--- src/rtl/dcg_pkg.sv ---
// Shared types and defaults for the duty-cycle clock generator.
package dcg_pkg;

    localparam int unsigned DCG_CNT_WIDTH   = 8;
    localparam int unsigned DCG_LOCK_CYCLES = 4;

    typedef enum logic [1:0] {
        IDLE,
        DELAY,
        HIGH,
        LOW
    } dcg_state_t;

    // A period needs at least one high and one low cycle.
    function automatic logic cfg_valid(input logic [31:0] high, input logic [31:0] low);
        return (high != '0) && (low != '0);
    endfunction

endpackage

--- src/rtl/dcg_phase_counter.sv ---
// Loadable down-counter timing the DELAY, HIGH and LOW phases.
module dcg_phase_counter
    import dcg_pkg::*;
#(
    parameter int unsigned CNT_WIDTH = DCG_CNT_WIDTH
) (
    input  logic                 clk,
    input  logic                 reset,
    input  logic                 load,
    input  logic [CNT_WIDTH-1:0] load_value,
    output logic [CNT_WIDTH-1:0] value,
    output logic                 tc
);

    // Reload on request, otherwise count down and park at zero
    always_ff @(posedge clk or posedge reset) begin
        if (reset) begin
            value <= '0;
        end else if (load) begin
            value <= load_value;
        end else if (value != '0) begin
            value <= value - CNT_WIDTH'(1);
        end
    end

    assign tc = (value == '0);

endmodule

--- src/rtl/duty_cycle_gen.sv ---
// Counter-based clock generator with programmable high, low and start phase.
module duty_cycle_gen
    import dcg_pkg::*;
#(
    parameter int unsigned CNT_WIDTH   = DCG_CNT_WIDTH,
    parameter int unsigned LOCK_CYCLES = DCG_LOCK_CYCLES
) (
    input  logic                 clk,
    input  logic                 reset,
    input  logic                 enable,
    input  logic [CNT_WIDTH-1:0] high_count,
    input  logic [CNT_WIDTH-1:0] low_count,
    input  logic [CNT_WIDTH-1:0] phase_count,
    output logic                 clk_out,
    output logic                 locked,
    output logic                 period_done,
    output logic                 cfg_err
);

    localparam int unsigned          LOCK_W   = $clog2(LOCK_CYCLES + 1);
    localparam logic [LOCK_W-1:0]    LOCK_MAX = LOCK_W'(LOCK_CYCLES);
    localparam logic [CNT_WIDTH-1:0] ONE      = CNT_WIDTH'(1);

    dcg_state_t           state;
    logic [CNT_WIDTH-1:0] high_s;
    logic [CNT_WIDTH-1:0] low_s;
    logic [LOCK_W-1:0]    lock_cnt;
    logic [LOCK_W-1:0]    lock_nxt;

    logic                 cfg_ok;
    logic                 cfg_changed;
    logic                 cnt_load;
    logic [CNT_WIDTH-1:0] cnt_value;
    logic [CNT_WIDTH-1:0] cnt_cur;
    logic                 cnt_tc;

    dcg_phase_counter #(
        .CNT_WIDTH(CNT_WIDTH)
    ) u_phase_counter (
        .clk       (clk),
        .reset     (reset),
        .load      (cnt_load),
        .load_value(cnt_value),
        .value     (cnt_cur),
        .tc        (cnt_tc)
    );

    // Counter reload selection and saturating lock increment
    always_comb begin
        cfg_ok      = cfg_valid(32'(high_count), 32'(low_count));
        cfg_changed = (high_count != high_s) || (low_count != low_s);
        lock_nxt    = (lock_cnt == LOCK_MAX) ? lock_cnt : lock_cnt + LOCK_W'(1);
        cnt_load    = 1'b0;
        cnt_value   = '0;
        unique case (state)
            IDLE: begin
                if (enable && cfg_ok) begin
                    cnt_load  = 1'b1;
                    cnt_value = (phase_count != '0) ? phase_count - ONE : high_count - ONE;
                end
            end
            DELAY: begin
                if (cnt_tc) begin
                    cnt_load  = 1'b1;
                    cnt_value = high_s - ONE;
                end
            end
            HIGH: begin
                if (cnt_tc) begin
                    cnt_load  = 1'b1;
                    cnt_value = low_s - ONE;
                end
            end
            LOW: begin
                // Live high_count equals high_s when config is unchanged
                if (cnt_tc && enable && cfg_ok) begin
                    cnt_load  = 1'b1;
                    cnt_value = high_count - ONE;
                end
            end
            default: ;
        endcase
    end

    // Phase FSM, shadow config, lock tracking and registered outputs
    always_ff @(posedge clk or posedge reset) begin
        if (reset) begin
            state       <= IDLE;
            high_s      <= '0;
            low_s       <= '0;
            lock_cnt    <= '0;
            clk_out     <= 1'b0;
            locked      <= 1'b0;
            period_done <= 1'b0;
            cfg_err     <= 1'b0;
        end else begin
            // Outputs follow the state one cycle later, keeping them glitch-free
            clk_out     <= (state == HIGH);
            period_done <= (state == LOW) && cnt_tc;
            unique case (state)
                IDLE: begin
                    if (enable) begin
                        if (!cfg_ok) begin
                            cfg_err <= 1'b1;
                        end else begin
                            high_s   <= high_count;
                            low_s    <= low_count;
                            cfg_err  <= 1'b0;
                            lock_cnt <= '0;
                            state    <= (phase_count != '0) ? DELAY : HIGH;
                        end
                    end
                end
                DELAY: begin
                    if (cnt_tc) state <= HIGH;
                end
                HIGH: begin
                    if (cnt_tc) state <= LOW;
                end
                LOW: begin
                    if (cnt_tc) begin
                        if (!enable) begin
                            state <= IDLE;
                        end else if (!cfg_ok) begin
                            cfg_err  <= 1'b1;
                            locked   <= 1'b0;
                            lock_cnt <= '0;
                            state    <= IDLE;
                        end else if (cfg_changed) begin
                            high_s   <= high_count;
                            low_s    <= low_count;
                            lock_cnt <= '0;
                            locked   <= 1'b0;
                            state    <= HIGH;
                        end else begin
                            lock_cnt <= lock_nxt;
                            locked   <= (lock_nxt == LOCK_MAX);
                            state    <= HIGH;
                        end
                    end
                end
                default: state <= IDLE;
            endcase
            // Losing enable unlocks at once, while the period still runs out
            if (!enable) begin
                locked   <= 1'b0;
                lock_cnt <= '0;
            end
        end
    end

endmodule

--- config.mk ---
export PLATFORM = asap7
export DESIGN_NAME = duty_cycle_gen
export DESIGN_NICKNAME = d
export VERILOG_FILES = /design/src/rtl/dcg_pkg.sv /design/src/rtl/dcg_phase_counter.sv /design/src/rtl/duty_cycle_gen.sv
export SDC_FILE = /design/constraint.sdc
export NUM_CORES = 1
export LEC_CHECK = 0
export ABC_CLOCK_PERIOD_IN_PS = 840
export BUFFER_PORTS_ARGS = -buffer_cell BUFx4_ASAP7_75t_R
export CAP_MARGIN = 20
export CORE_ASPECT_RATIO = 0.7
export CORE_MARGIN = 2
export CORE_UTILIZATION = 45
export CORNER = TC
export DETAILED_ROUTE_END_ITERATION = 10
export GPL_ROUTABILITY_DRIVEN = 0
export PLACE_DENSITY = 0.7
export SYNTH_ARGS = -nofsm -noshare
export SYNTH_HDL_FRONTEND = slang
export SYNTH_HIERARCHICAL = 1
export SYNTH_MINIMUM_KEEP_SIZE = 0
export SYNTH_SLANG_ARGS = --single-unit
--- constraint.sdc ---
# times in ps, capacitances in fF
create_clock -name clk -period 840 [get_ports clk]
set_clock_uncertainty 5 [all_clocks]
set_input_delay 168 -clock clk [delete_from_list [all_inputs] [get_ports clk]]
set_output_delay 168 -clock clk [all_outputs]
set_load 5 [all_outputs]
== After elaboration in Yosys (flattened, before gate mapping) ==
Index checks and enable logic that the tools add are counted.

* Logic and storage cells: 109
* Flip-flop bits (word level): 33
* Bits of input ports: 27
* Output and inout bits: 4

* Reductions and logical operators: 20
* Equality and inequality tests: 21
* Multiplexer cells: 53
* Add/subtract/negate cells: 6

{| class="wikitable"
|+ Operators by type and width
! cell !! number
|-
| $mux W8 || 19
|-
| $sub A8 B1 Y8 const B || 5
|-
| $pmux W8 S2 || 2
|-
| $pmux W8 S4 || 1
|-
| $reduce_bool A8 Y1 || 4
|-
| $mux W3 || 6
|-
| $ne A2 B2 Y1 const B || 9
|-
| $mux W2 || 8
|-
| $ne A8 B8 Y1 || 2
|-
| $mux W1 || 13
|-
| $reduce_and A5 Y1 || 2
|-
| $logic_not A8 Y1 || 1
|-
| $pmux W2 S4 || 1
|-
| $reduce_and A7 Y1 || 1
|-
| $eq A3 B3 Y1 const B || 2
|-
| $ne A3 B3 Y1 const B || 2
|-
| $pmux W3 S2 || 1
|-
| $logic_and A1 B1 Y1 || 5
|-
| $eq A2 B2 Y1 const B || 2
|-
| $ne A2 B1 Y1 const B || 2
|-
| $reduce_bool A2 Y1 || 2
|-
| $add A3 B1 Y3 const B || 1
|-
| $ne A3 B1 Y1 const B || 1
|-
| $pmux W1 S3 || 1
|-
| 7 further kinds || 7
|}

== Depth between registers and ports, before layout ==
Gate-level depths: netlist (run 1).

* Word-level depth: 8
* Gate-level depth with buffers: 13
* Mapped depth without buffers: 10

== Hierarchy ==
The synthesis (run 1) kept the hierarchy.

{| class="wikitable"
|+ By module, submodules not included
! module !! instances !! area each (um^2) !! cells an instance !! seq. area each (um^2)
|-
| duty_cycle_gen || 1 || 33.111 || 250 || 9.477
|-
| dcg_phase_counter || 1 || 7.654 || 56 || 3.033
|}

== Worst setup path after synthesis (run 1) ==
Ideal clock, no wire load.

* Path kind: input to register
* From: input port high_count[1]
* To: register u_phase_counter.value[6]
* Path slack: 354.1 ps
* Data required time: 814.5 ps
* Setup time: 20.5 ps
* Arrival time: 460.5 ps
* Cell stages on the path: 10
* Path through: BUFx6f -> OR4x1 -> OA221x2 -> BUFx3 -> AO21x1 -> AO21x1 -> BUFx6f -> INVx1 -> AND5x1 -> AO221x2

* Cells in the longest elaborated chain, start to end: 6
* Elaborated cells on any way between the ends: 14
* Those cells by class: add/sub: 1; mux: 8; reduce/logical: 5

{| class="wikitable"
|+ RTL lines
! what !! line !! source
|-
| from (decl) || duty_cycle_gen.sv:11 || <nowiki>input logic [CNT_WIDTH-1:0] high_count,</nowiki>
|-
| $reduce_bool A8 Y1 (*) || dcg_pkg.sv:16 || <nowiki>return (high != '0) && (low != '0);</nowiki>
|-
| $logic_and A1 B1 Y1 (*) || dcg_pkg.sv:16 ||
|-
| $logic_and A1 B1 Y1 (on tied branches) || duty_cycle_gen.sv:57, duty_cycle_gen.sv:76 ||
|-
| $mux W1 (on tied branches) || duty_cycle_gen.sv:57, duty_cycle_gen.sv:76 ||
|-
| $pmux W1 S3 (*) || duty_cycle_gen.sv:55 || <nowiki>unique case (state)</nowiki>
|-
| via cnt_load || duty_cycle_gen.sv:32 || <nowiki>logic cnt_load;</nowiki>
|-
| $mux W8 or $reduce_bool A2 Y1 (tied branches) || n/a ||
|-
| to (signal assigned) || dcg_phase_counter.sv:20 || <nowiki>value <= load_value;</nowiki>
|-
| to (signal assigned) || dcg_phase_counter.sv:22 || <nowiki>value <= value - CNT_WIDTH'(1);</nowiki>
|-
| to (decl) || dcg_phase_counter.sv:11 || <nowiki>output logic [CNT_WIDTH-1:0] value,</nowiki>
|}

The timed path passes the listed nets; every way through them passes the cells marked *.
A chain may end at the register's enable or synchronous reset.

== Worst setup path after layout (run 1) ==
* From: register u_phase_counter.value[0]
* To: register u_phase_counter.value[6]

* Cells in the longest elaborated chain, start to end: 6
* Elaborated cells on any way between the ends: 15
* Those cells by class: add/sub: 1; mux: 9; reduce/logical: 5

{| class="wikitable"
|+ RTL lines
! what !! line !! source
|-
| $logic_not A8 Y1 (*) || dcg_phase_counter.sv:26 || <nowiki>assign tc = (value == '0);</nowiki>
|-
| via cnt_tc || duty_cycle_gen.sv:35 || <nowiki>logic cnt_tc;</nowiki>
|-
| $logic_and A1 B1 Y1 (2 in a row) || duty_cycle_gen.sv:76 || <nowiki>if (cnt_tc && enable && cfg_ok) begin</nowiki>
|-
| $mux W1 || duty_cycle_gen.sv:76 ||
|-
| $pmux W1 S3 (*) || duty_cycle_gen.sv:55 ||
|-
| via cnt_load || duty_cycle_gen.sv:32 ||
|-
| $mux W8 or $reduce_bool A2 Y1 (tied branches) || n/a ||
|}

The timed path passes the listed nets; every way through them passes the cells marked *. The select of a mux whose other input is x is not followed.

==> summary.md, run 1 <==
| Metric | Value |
|---|---|
| Outcome | `finished clean` |
| First-pass GRT wire length | `1.37 mm` |
| Setup TNS | `0 ps` |
| Fraction of layout cells with a size suffix above 1 | `0.365` |
| Final period utilization | `0.606` |
| Critical path class | `reg -> reg` |
| Crit end category | `register` |
| Grt ovf | `0` |
| FP Rows | `28` |
| CTS HTree Levels | `2` |
| Clk slew on worst S/H paths | `22 ps` |
| CP max stage delay | `83 ps` |
| Sw Pwr | `0.108 mW` |
| Via Count | `3070` |
| Final max-slew violation count | `0` |
| M2 wire length | `376 um` |
| Cell count after placement | `404` |
| Fillers | `451` |
| Cells after Synth | `302` |
| DP HPWL | `700 um` |
| TritonCTS Buffers | `5` |
| Cell family with most CP delay | `simple AND/OR/NAND/NOR gates` |
| Lkg Pwr | `33.1 nW` |
| Hold WC Path Type | `reg -> reg` |
| Mean Syn Cell Area | `0.134 sq um` |
| M4 Wirelength | `104 um` |
| Net Sw Frac | `0.386` |
| Int Power | `0.172 mW` |
| Largest net degree at the start of global routing | `26` |
| Initial core utilization | `0.476` |
| DRC Markers | `0` |
| RSZ-0062 raised after global routing | `false` |
| Clock share of power | `0.116` |
| Synth warn | `33` |
| Maximum clock path buffer count | `2` |
| Tmin final | `509 ps` |
| Routed WL per cell | `2.14 um` |
| CP max-delay cell | `DFFASRHQNx1` |
| CP Cell Sequence | `AND4x1, NAND2x1, INVx1, NAND2x1, INVx1, AND2x2, AO21x1, INVx1, AND5x1, AO221x2` |
| Setup bufs post-CTS | `0` |
| Worst skew pair latency | `56 ps` |
| TritonCTS clock tree | `built` |
| Post-synth design cell area | `40.6 sq um` |
| # hold bufs at CTS | `0` |
| Net count, final | `382` |
| CTS Root Buffer Type | `BUFx4` |
| Core Area | `85.3 sq um` |
| Ant diodes | `0` |
| Sequential share of power | `0.361` |
| 1st-iter DRT viols | `108` |
| Total wire length | `880 um` |
| Drt first pass iters | `4` |
| Crit path arrival time | `545 ps` |
| Rel. slew slack | `0.274` |
| Critical path's most frequent cell | `INVx1` |
| Die area | `183 sq um` |
| Final Hold Viols | `0` |
| Routed wl M3 | `373 um` |
| Worst Path Max Fanout | `16` |
| DR vias/cell | `7.45` |
| Max IR drop VDD | `2.31 mV` |
| Power Density | `6120 nW/um^2` |
| Setup Viol. Count Final | `0` |
| Worst path bufs/invs | `3` |
| Syn-to-layout area delta | `12.7%` |
| Fmax | `1970 MHz` |
| IO Count | `31` |
| Routed Antenna Nets | `0` |
| Max-cap viol count | `0` |
| Die W | `15.4 um` |
| PostCTS Resize Cnt | `0` |
| Critical Path Start Type | `register` |
| Actual slew at the worst max-slew pin | `232 ps` |
| R2R Setup Slk | `331 ps` |
| CTS sink cnt | `33` |
| Port Buf Inserts | `30` |
| GRT Util Overall | `0.0593` |
| Die Y | `11.9 um` |
| Worst endpoint required time | `876 ps` |
| Combinational share of power | `0.523` |
| Non-Filler Instances | `412` |
| Vias in the first global route | `2696` |
-- metal layers --
layer	vias up	track usage	part of all wire
M4	21	0.0267	0.12
M7	-	0	0
M5	0	0.0131	0.028
M6	0	0	0
M2	1704	0.150	0.43
M3	202	0.101	0.42
M1	1143	-	-
-- through the flow --
stage                     power, mW  setup WS (ps)   util  hold slack [ps]  instance area [sq um]
final                         0.280            331  0.536             53.5                   45.8
after global routing          0.291            311  0.536             55.0                   45.8
after CTS                     0.280            339  0.536             54.5                   45.8
after detailed placement      0.248            306  0.526             54.9                   44.9
after global placement        0.247            308  0.526             52.8                   44.9
after floorplan               0.234            354      -             50.2                   41.9
-- state kept, by name, summed over array words and instances (netlist names) --
| signal | cells |
|---|---|
| high_s | 8 |
| low_s | 8 |
| u_phase_counter/value | 8 |
| lock_cnt | 3 |
| state | 2 |
| cfg_err | 1 |
| clk_out | 1 |
| locked | 1 |
| period_done | 1 |
-- power groups by stage --
stage	clock (mW)	sequential, mW	combinational, mW
4_1_cts	0.0329	0.101	0.146
3_3_place_gp	0	0.102	0.145
2_1_floorplan	0	0.0941	0.140
3_5_place_dp	0	0.102	0.146
5_1_grt	0.0345	0.103	0.153
6_report	0.0325	0.101	0.146
-- placed cells by master (no fill, tap or decap), types with 5 or more instances in the layout --
master / n
AND2x2: 10
AND3x1: 12
AND4x1: 10
AO21x1: 15
AO221x1: 5
AO22x1: 8
AO32x1: 6
AOI21x1: 5
BUFx4: 35
DFFASRHQNx1: 33
INVx1: 41
NAND2x1: 11
OA211x2: 6
OA21x2: 27
OAI21x1: 5
OR3x1: 21
OR4x1: 7
TIEHIx1: 33
XNOR2x2: 20
XOR2x2: 14
-- cell type report --
type | count | area, sq um | share of cell area
repair buffers | 30 | 3.06 | 0.0669
multi-input cells | 211 | 24.5 | 0.535
clock buffers | 7 | 0.758 | 0.0166
clock inverters | 1 | 0.0729 | 0.00159
flip-flops and latches | 33 | 12.5 | 0.273
well taps | 56 | 1.63 | 0.0357
tie cells | 33 | 1.44 | 0.0315
inverters | 41 | 1.79 | 0.0392
-- final timing paths --
kind                                                      startpoint                                   end  cells past startpoint
worst max-delay path            u_phase_counter/value[0]$_DFFE_PP0P_  u_phase_counter/value[6]$_DFFE_PP0P_                     10
worst min register to register                   cfg_err$_DFFE_PP0P_                   cfg_err$_DFFE_PP0P_                      1
min in group asynchronous                                      reset  u_phase_counter/value[3]$_DFFE_PP0P_                      2
worst max register to register  u_phase_counter/value[0]$_DFFE_PP0P_  u_phase_counter/value[6]$_DFFE_PP0P_                     10
max in group asynchronous                                      reset                 high_s[1]$_DFFE_PP0P_                      2
worst min-delay path                             cfg_err$_DFFE_PP0P_                   cfg_err$_DFFE_PP0P_                      1
No activity file was read; power rests on OpenSTA's default activity.
==> run 2: changes to the inputs <==
- ABC_CLOCK_PERIOD_IN_PS: 840 -> 450
- PLACE_DENSITY: 0.7 -> 0.73
- clock period: 840 -> 450 ps (I/O delays scaled with it)
==> run 2 against run 1 <==
  * Clock power up 120%
  * Utilization up 0.72 points
  * Critical path type unchanged
  * Cell area up 1.3%
  * Non-clock buffer count up 5
  * Sequential power up 88%
  * Sequential share of layout area down 0.36 points
  * Final cell count up 1.2%
  * Worst hold slack worse by 7.5 ps
==> summary.md, run 2 (synthesis results as in run 1) <==
| Metric | Value |
|---|---|
| IO Count | `31 (unchanged)` |
| FP Rows | `28 (unchanged)` |
| Final period utilization | `0.870 (+0.264)` |
| Die Y | `11.9 um (unchanged)` |
| Cell family with most CP delay | `simple AND/OR/NAND/NOR gates` |
| 1st-iter DRT viols | `94 (-13%)` |
| Routed wl M3 | `377 um (+1.1%)` |
| TritonCTS Buffers | `5 (unchanged)` |
| CP Cell Sequence | `AND4x1, NAND2x1, INVx1, BUFx3, AO21x1, NAND2x2, NOR2x2, OA21x2` |
| # hold bufs at CTS | `0 (unchanged)` |
| CP max-delay cell | `DFFASRHQNx1` |
| Top Registers | `high_s (8), low_s (8), u_phase_counter/value (8)` |
| Worst endpoint required time | `483 ps (-393 ps)` |
| Clock share of power | `0.133 (+0.017)` |
| M2 wire length | `389 um (+3.5%)` |
| Final max-slew violation count | `0 (unchanged)` |
| Port Buf Inserts | `30 (unchanged)` |
| Drt first pass iters | `3 (-1)` |
| DRC Markers | `0 (unchanged)` |
| Crit end category | `register` |
| Routed Antenna Nets | `0 (unchanged)` |
| Fraction of layout cells with a size suffix above 1 | `0.374 (+0.00879)` |
| CTS HTree Levels | `2 (unchanged)` |
| Worst skew pair latency | `56 ps (about the same)` |
| Commonest non-fill, non-tap cell in the layout | `INVx1` |
| Die area | `183 sq um (unchanged)` |
| Via Count | `3047 (-0.75%)` |
| Combinational share of power | `0.516 (-0.007)` |
| Outcome | `finished clean` |
| PostCTS Resize Cnt | `0 (unchanged)` |
| CP max stage delay | `81 ps (about the same)` |
| Sw Pwr | `0.207 mW (+92%)` |
| Int Power | `0.334 mW (+95%)` |
| Clk slew on worst S/H paths | `24 ps (+2 ps)` |
| Tmin final | `392 ps (-117 ps)` |
| Grt ovf | `0 (unchanged)` |
| Max-cap viol count | `0 (unchanged)` |
| Syn-to-layout area delta | `14.2%` |
| First-pass GRT wire length | `1.39 mm (+1.5%)` |
| Die W | `15.4 um (unchanged)` |
| Ant diodes | `0 (unchanged)` |
| GRT Util Overall | `0.0600 (+0.000675)` |
| Most frequent cells in the layout | `41 x INVx1, 35 x BUFx4, 33 x DFFASRHQNx1, 33 x TIEHIx1, 27 x OA21x2` |
| Power Density | `11700 nW/um^2 (+91%)` |
| M4 Wirelength | `104 um (unchanged)` |
| Final Hold Viols | `0 (unchanged)` |
| DP HPWL | `717 um (+2.3%)` |
| Core Area | `85.3 sq um (unchanged)` |
| Routed WL per cell | `2.15 um (+0.82%)` |
| Initial core utilization | `0.476 (unchanged)` |
| Crit path arrival time | `425 ps (-120 ps)` |
| TritonCTS clock tree | `built` |
| Actual slew at the worst max-slew pin | `227 ps (-5.19 ps)` |
| Setup Viol. Count Final | `0 (unchanged)` |
| DR vias/cell | `7.31 (-1.9%)` |
| CTS sink cnt | `33 (unchanged)` |
| Worst setup margin | `58.5 ps (-273 ps)` |
| Fillers | `479 (+6.2%)` |
| Lkg Pwr | `34.3 nW (+3.7%)` |
| Non-Filler Instances | `417 (+1.2%)` |
| Fmax | `2550 MHz (+30%)` |
| Max IR drop VDD | `4.85 mV (+110%)` |
| Setup bufs post-CTS | `0 (unchanged)` |
| Sequential share of power | `0.351 (-0.010)` |
| CTS Root Buffer Type | `BUFx4` |
| Layout Cell Area excl Fill | `46.4 sq um (+1.3%)` |
| Worst Path Max Fanout | `17 (+1)` |
| Placed cell area | `45.4 sq um (+0.97%)` |
| Setup slack at placement | `54.9 ps (-251 ps)` |
| RSZ-0062 raised after global routing | `false` |
| Largest net degree at the start of global routing | `26 (unchanged)` |
| Cell count after placement | `409 (+1.2%)` |
| Total power | `0.542 mW (+93%)` |
| Vias in the first global route | `2685 (-0.41%)` |
| Hold WC Path Type | `in -> async` |
| Rel. slew slack | `0.290 (+0.0162)` |
| Critical path class | `reg -> reg` |
| Net count, final | `387 (+1.3%)` |
| Setup TNS | `0 ps (unchanged)` |
| Critical Path Start Type | `register` |
| Total wire length | `898 um (+2.0%)` |
| Maximum clock path buffer count | `2 (unchanged)` |
| Net Sw Frac | `0.383 (-0.00373)` |
| Worst path bufs/invs | `2 (-1)` |
==> run 2: path summary, 6_finish.rpt <==
path | startpoint | endpoint | slack, ps | cells after the start
max | u_phase_counter/value[0]$_DFFE_PP0P_ | high_s[5]$_DFFE_PP0P_ | 58 | 8
min | reset | u_phase_counter/value[1]$_DFFE_PP0P_ | 46 | 2
max reg2reg | u_phase_counter/value[0]$_DFFE_PP0P_ | high_s[5]$_DFFE_PP0P_ | 58 | 8
min reg2reg | cfg_err$_DFFE_PP0P_ | cfg_err$_DFFE_PP0P_ | 53 | 1
max in group asynchronous | reset | high_s[2]$_DFFE_PP0P_ | 309 | 2
min in group clk | cfg_err$_DFFE_PP0P_ | cfg_err$_DFFE_PP0P_ | 53 | 1
==> run 2: power groups by stage <==
stage	clock network [mW]	logic [mW]	registers [mW]
after floorplan	0	0.261	0.176
after global placement	0	0.275	0.191
after detailed placement	0	0.277	0.191
after CTS	0.0726	0.278	0.189
after global routing	0.0758	0.290	0.193
final	0.0719	0.279	0.190
==> run 2: area by class of cell <==
class / count / area [sq um] / share of cell area
inverters: 41 / 1.79 / 0.0387
repair buffers: 35 / 3.50 / 0.0755
tie cells: 33 / 1.44 / 0.0311
multi-input cells: 211 / 24.5 / 0.528
flip-flops and latches: 33 / 12.5 / 0.270
well taps: 56 / 1.63 / 0.0352
clock inverters: 1 / 0.0875 / 0.00189
clock buffers: 7 / 0.919 / 0.0198
==> run 2: routing by layer <==
metal  part of all wire  vias up  GRT usage
M1                    -     1152          -
M2                 0.43     1675      0.153
M3                 0.42      194      0.102
M4                 0.12       26     0.0259
M5                0.029        0     0.0133
M6                    0        0          0
M7                    0        -          0
==> run 2: metrics by stage <==
stage | util | hold WS (ps)
3_5_place_dp | 0.532 | 53.9
5_1_grt | 0.543 | 46.5
3_3_place_gp | 0.532 | 52.2
6_report | 0.543 | 45.9
2_1_floorplan | - | 50.2
4_1_cts | 0.543 | 47.1
==> run 3: changes to the inputs <==
- PLACE_DENSITY: 0.73 -> 0.65
==> run 3 against run 2 <==
  * Sequential share of layout area increased by 0.15 points
  * Flip-flop and latch count unchanged
  * Combinational power about the same
  * Total power decreased by 2.2%
  * Largest cell class unchanged
  * Fmax increased by 5.1%
  * Global-route usage about the same
  * Sequential power about the same
  * Worst setup slack improved by 19 ps
  * Clock-buffer cell count unchanged
  * Die area unchanged
  * Worst hold slack improved by 2.4 ps
  * Utilization decreased by 0.31 points
  * Critical path type unchanged
==> summary.md, run 3 (synthesis results as in run 1) <==
| Metric | Value |
|---|---|
| Outcome | `finished clean` |
| Crit path arrival time | `405 ps (-19 ps)` |
| Net count, final | `386 (-0.26%)` |
| Core Area | `85.3 sq um (unchanged)` |
| M2 wire length | `405 um (+4.1%)` |
| Final Hold Viols | `0 (unchanged)` |
| Die Y | `11.9 um (unchanged)` |
| First-pass GRT wire length | `1.39 mm (-0.36%)` |
| Setup TNS | `0 ps (unchanged)` |
| Port Buf Inserts | `30 (unchanged)` |
| # hold bufs at CTS | `0 (unchanged)` |
| Via Count | `3058 (+0.36%)` |
| Top Registers | `high_s (8), low_s (8), u_phase_counter/value (8)` |
| DRC Markers | `0 (unchanged)` |
| Setup Viol. Count Final | `0 (unchanged)` |
| R2R Path Start | `u_phase_counter/value[0]$_DFFE_PP0P_` |
| Total wire length | `886 um (-1.3%)` |
| Rel. slew slack | `0.302 (+0.0119)` |
| Maximum clock path buffer count | `2 (unchanged)` |
| Cell family with most CP delay | `simple AND/OR/NAND/NOR gates` |
| DP HPWL | `712 um (-0.66%)` |
| CP max stage delay | `80 ps (about the same)` |
| Most frequent cells in the layout | `41 x INVx1, 35 x BUFx4, 33 x DFFASRHQNx1, 33 x TIEHIx1, 27 x OA21x2` |
| Max-cap viol count | `0 (unchanged)` |
| Critical Path Start Type | `register` |
| Crit end category | `register` |
| Worst endpoint required time | `483 ps (about the same)` |
| Routed Antenna Nets | `0 (unchanged)` |
| Grt ovf | `0 (unchanged)` |
| DR vias/cell | `7.35 (+0.60%)` |
| Max IR drop VDD | `3.92 mV (-19%)` |
| CTS sink cnt | `33 (unchanged)` |
| Tmin final | `373 ps (-19.0 ps)` |
| Clk slew on worst S/H paths | `21 ps (-2 ps)` |
| Non-Filler Instances | `416 (-0.24%)` |
| Setup bufs post-CTS | `0 (unchanged)` |
| TritonCTS clock tree | `built` |
| Worst path bufs/invs | `2 (unchanged)` |
| Worst Path Max Fanout | `17 (unchanged)` |
| Ant diodes | `0 (unchanged)` |
| CTS Root Buffer Type | `BUFx4` |
| Fraction of layout cells with a size suffix above 1 | `0.372 (-0.00174)` |
| M4 Wirelength | `91 um (-13%)` |
| Worst Setup SP | `u_phase_counter/value[0]$_DFFE_PP0P_` |
| GRT Util Overall | `0.0598 (-0.000201)` |
| RSZ-0062 raised after global routing | `false` |
| Max layer used | `M5` |
| Commonest non-fill, non-tap cell in the layout | `INVx1` |
| CP Cell Sequence | `AND4x1, NAND2x1, INVx1, BUFx3, AO21x1, NAND2x2, NOR2x2, OA21x2` |
| Die W | `15.4 um (unchanged)` |
| 1st-iter DRT viols | `120 (+28%)` |
| Worst skew pair latency | `55 ps (about the same)` |
| Drt first pass iters | `4 (+1)` |
| Critical path class | `reg -> reg` |
| Cell count after placement | `408 (-0.24%)` |
| FP Rows | `28 (unchanged)` |
| Routed wl M3 | `362 um (-4.0%)` |
| Die area | `183 sq um (unchanged)` |
| TritonCTS Buffers | `5 (unchanged)` |
| Power Density | `11500 nW/um^2 (-1.7%)` |
| Final period utilization | `0.828 (-0.0422)` |
| Hold WC Path Type | `in -> async` |
| CTS HTree Levels | `2 (unchanged)` |
| Routed WL per cell | `2.13 um (-1.1%)` |
| Vias in the first global route | `2571 (-4.2%)` |
| Largest net degree at the start of global routing | `26 (unchanged)` |
| CP max-delay cell | `DFFASRHQNx1` |
| IO Count | `31 (unchanged)` |
| Lkg Pwr | `33.7 nW (-1.6%)` |
| PostCTS Resize Cnt | `0 (unchanged)` |
| Initial core utilization | `0.476 (unchanged)` |
| Syn-to-layout area delta | `13.6%` |
| Final max-slew violation count | `0 (unchanged)` |
| Fmax | `2680 MHz (+5.1%)` |
| Actual slew at the worst max-slew pin | `223 ps (-3.80 ps)` |
==> run 3: cell types whose count changed in the layout (fill, tap and decap cells not counted), sizes merged <==
cell and change:
BUF -1
==> run 3: area by class of cell <==
class                   instances  area [sq um]
inverters                      41          1.79
fillers                       494          39.2
repair buffers                 34          3.41
multi-input cells             211          24.5
tie cells                      33          1.44
well taps                      56          1.63
clock buffers                   7         0.758
clock inverters                 1        0.0729
flip-flops and latches         33          12.5
==> run 3: power by group <==
group	internal, mW	leakage, nW	switching [mW]
Clock	0.0305	0.981	0.0306
Combinational	0.161	27.0	0.118
Sequential	0.134	5.72	0.0552
==> run 3: layer usage <==
metal / track usage / vias to the layer above
M2: 0.163 / 1679
M4: 0.0202 / 25
M1: - / 1151
M6: 0 / 0
M5: 0.0129 / 0
M3: 0.0967 / 203
M7: 0 / -
==> run 3: final timing paths <==
check	end	slack, ps	cells after the start
hold reg to reg	cfg_err$_DFFE_PP0P_	52	1
hold / removal	u_phase_counter/value[1]$_DFFE_PP0P_	48	2
setup reg to reg	high_s[7]$_DFFE_PP0P_	77	8
setup / recovery	high_s[7]$_DFFE_PP0P_	77	8
max in group asynchronous	high_s[4]$_DFFE_PP0P_	310	2
min in group clk	cfg_err$_DFFE_PP0P_	52	1
==> run 3: stage by stage <==
stage	power, mW	setup WS (ps)	utilization	hold slack, ps	area [sq um]
floorplan	0.436	42.1	-	50.2	41.9
global placement	0.467	56.3	0.531	52.2	45.3
detailed placement	0.468	53.0	0.531	52.9	45.3
CTS	0.528	83.4	0.540	48.8	46.1
global route	0.548	64.3	0.540	48.8	46.1
finish	0.529	77.4	0.540	48.4	46.1
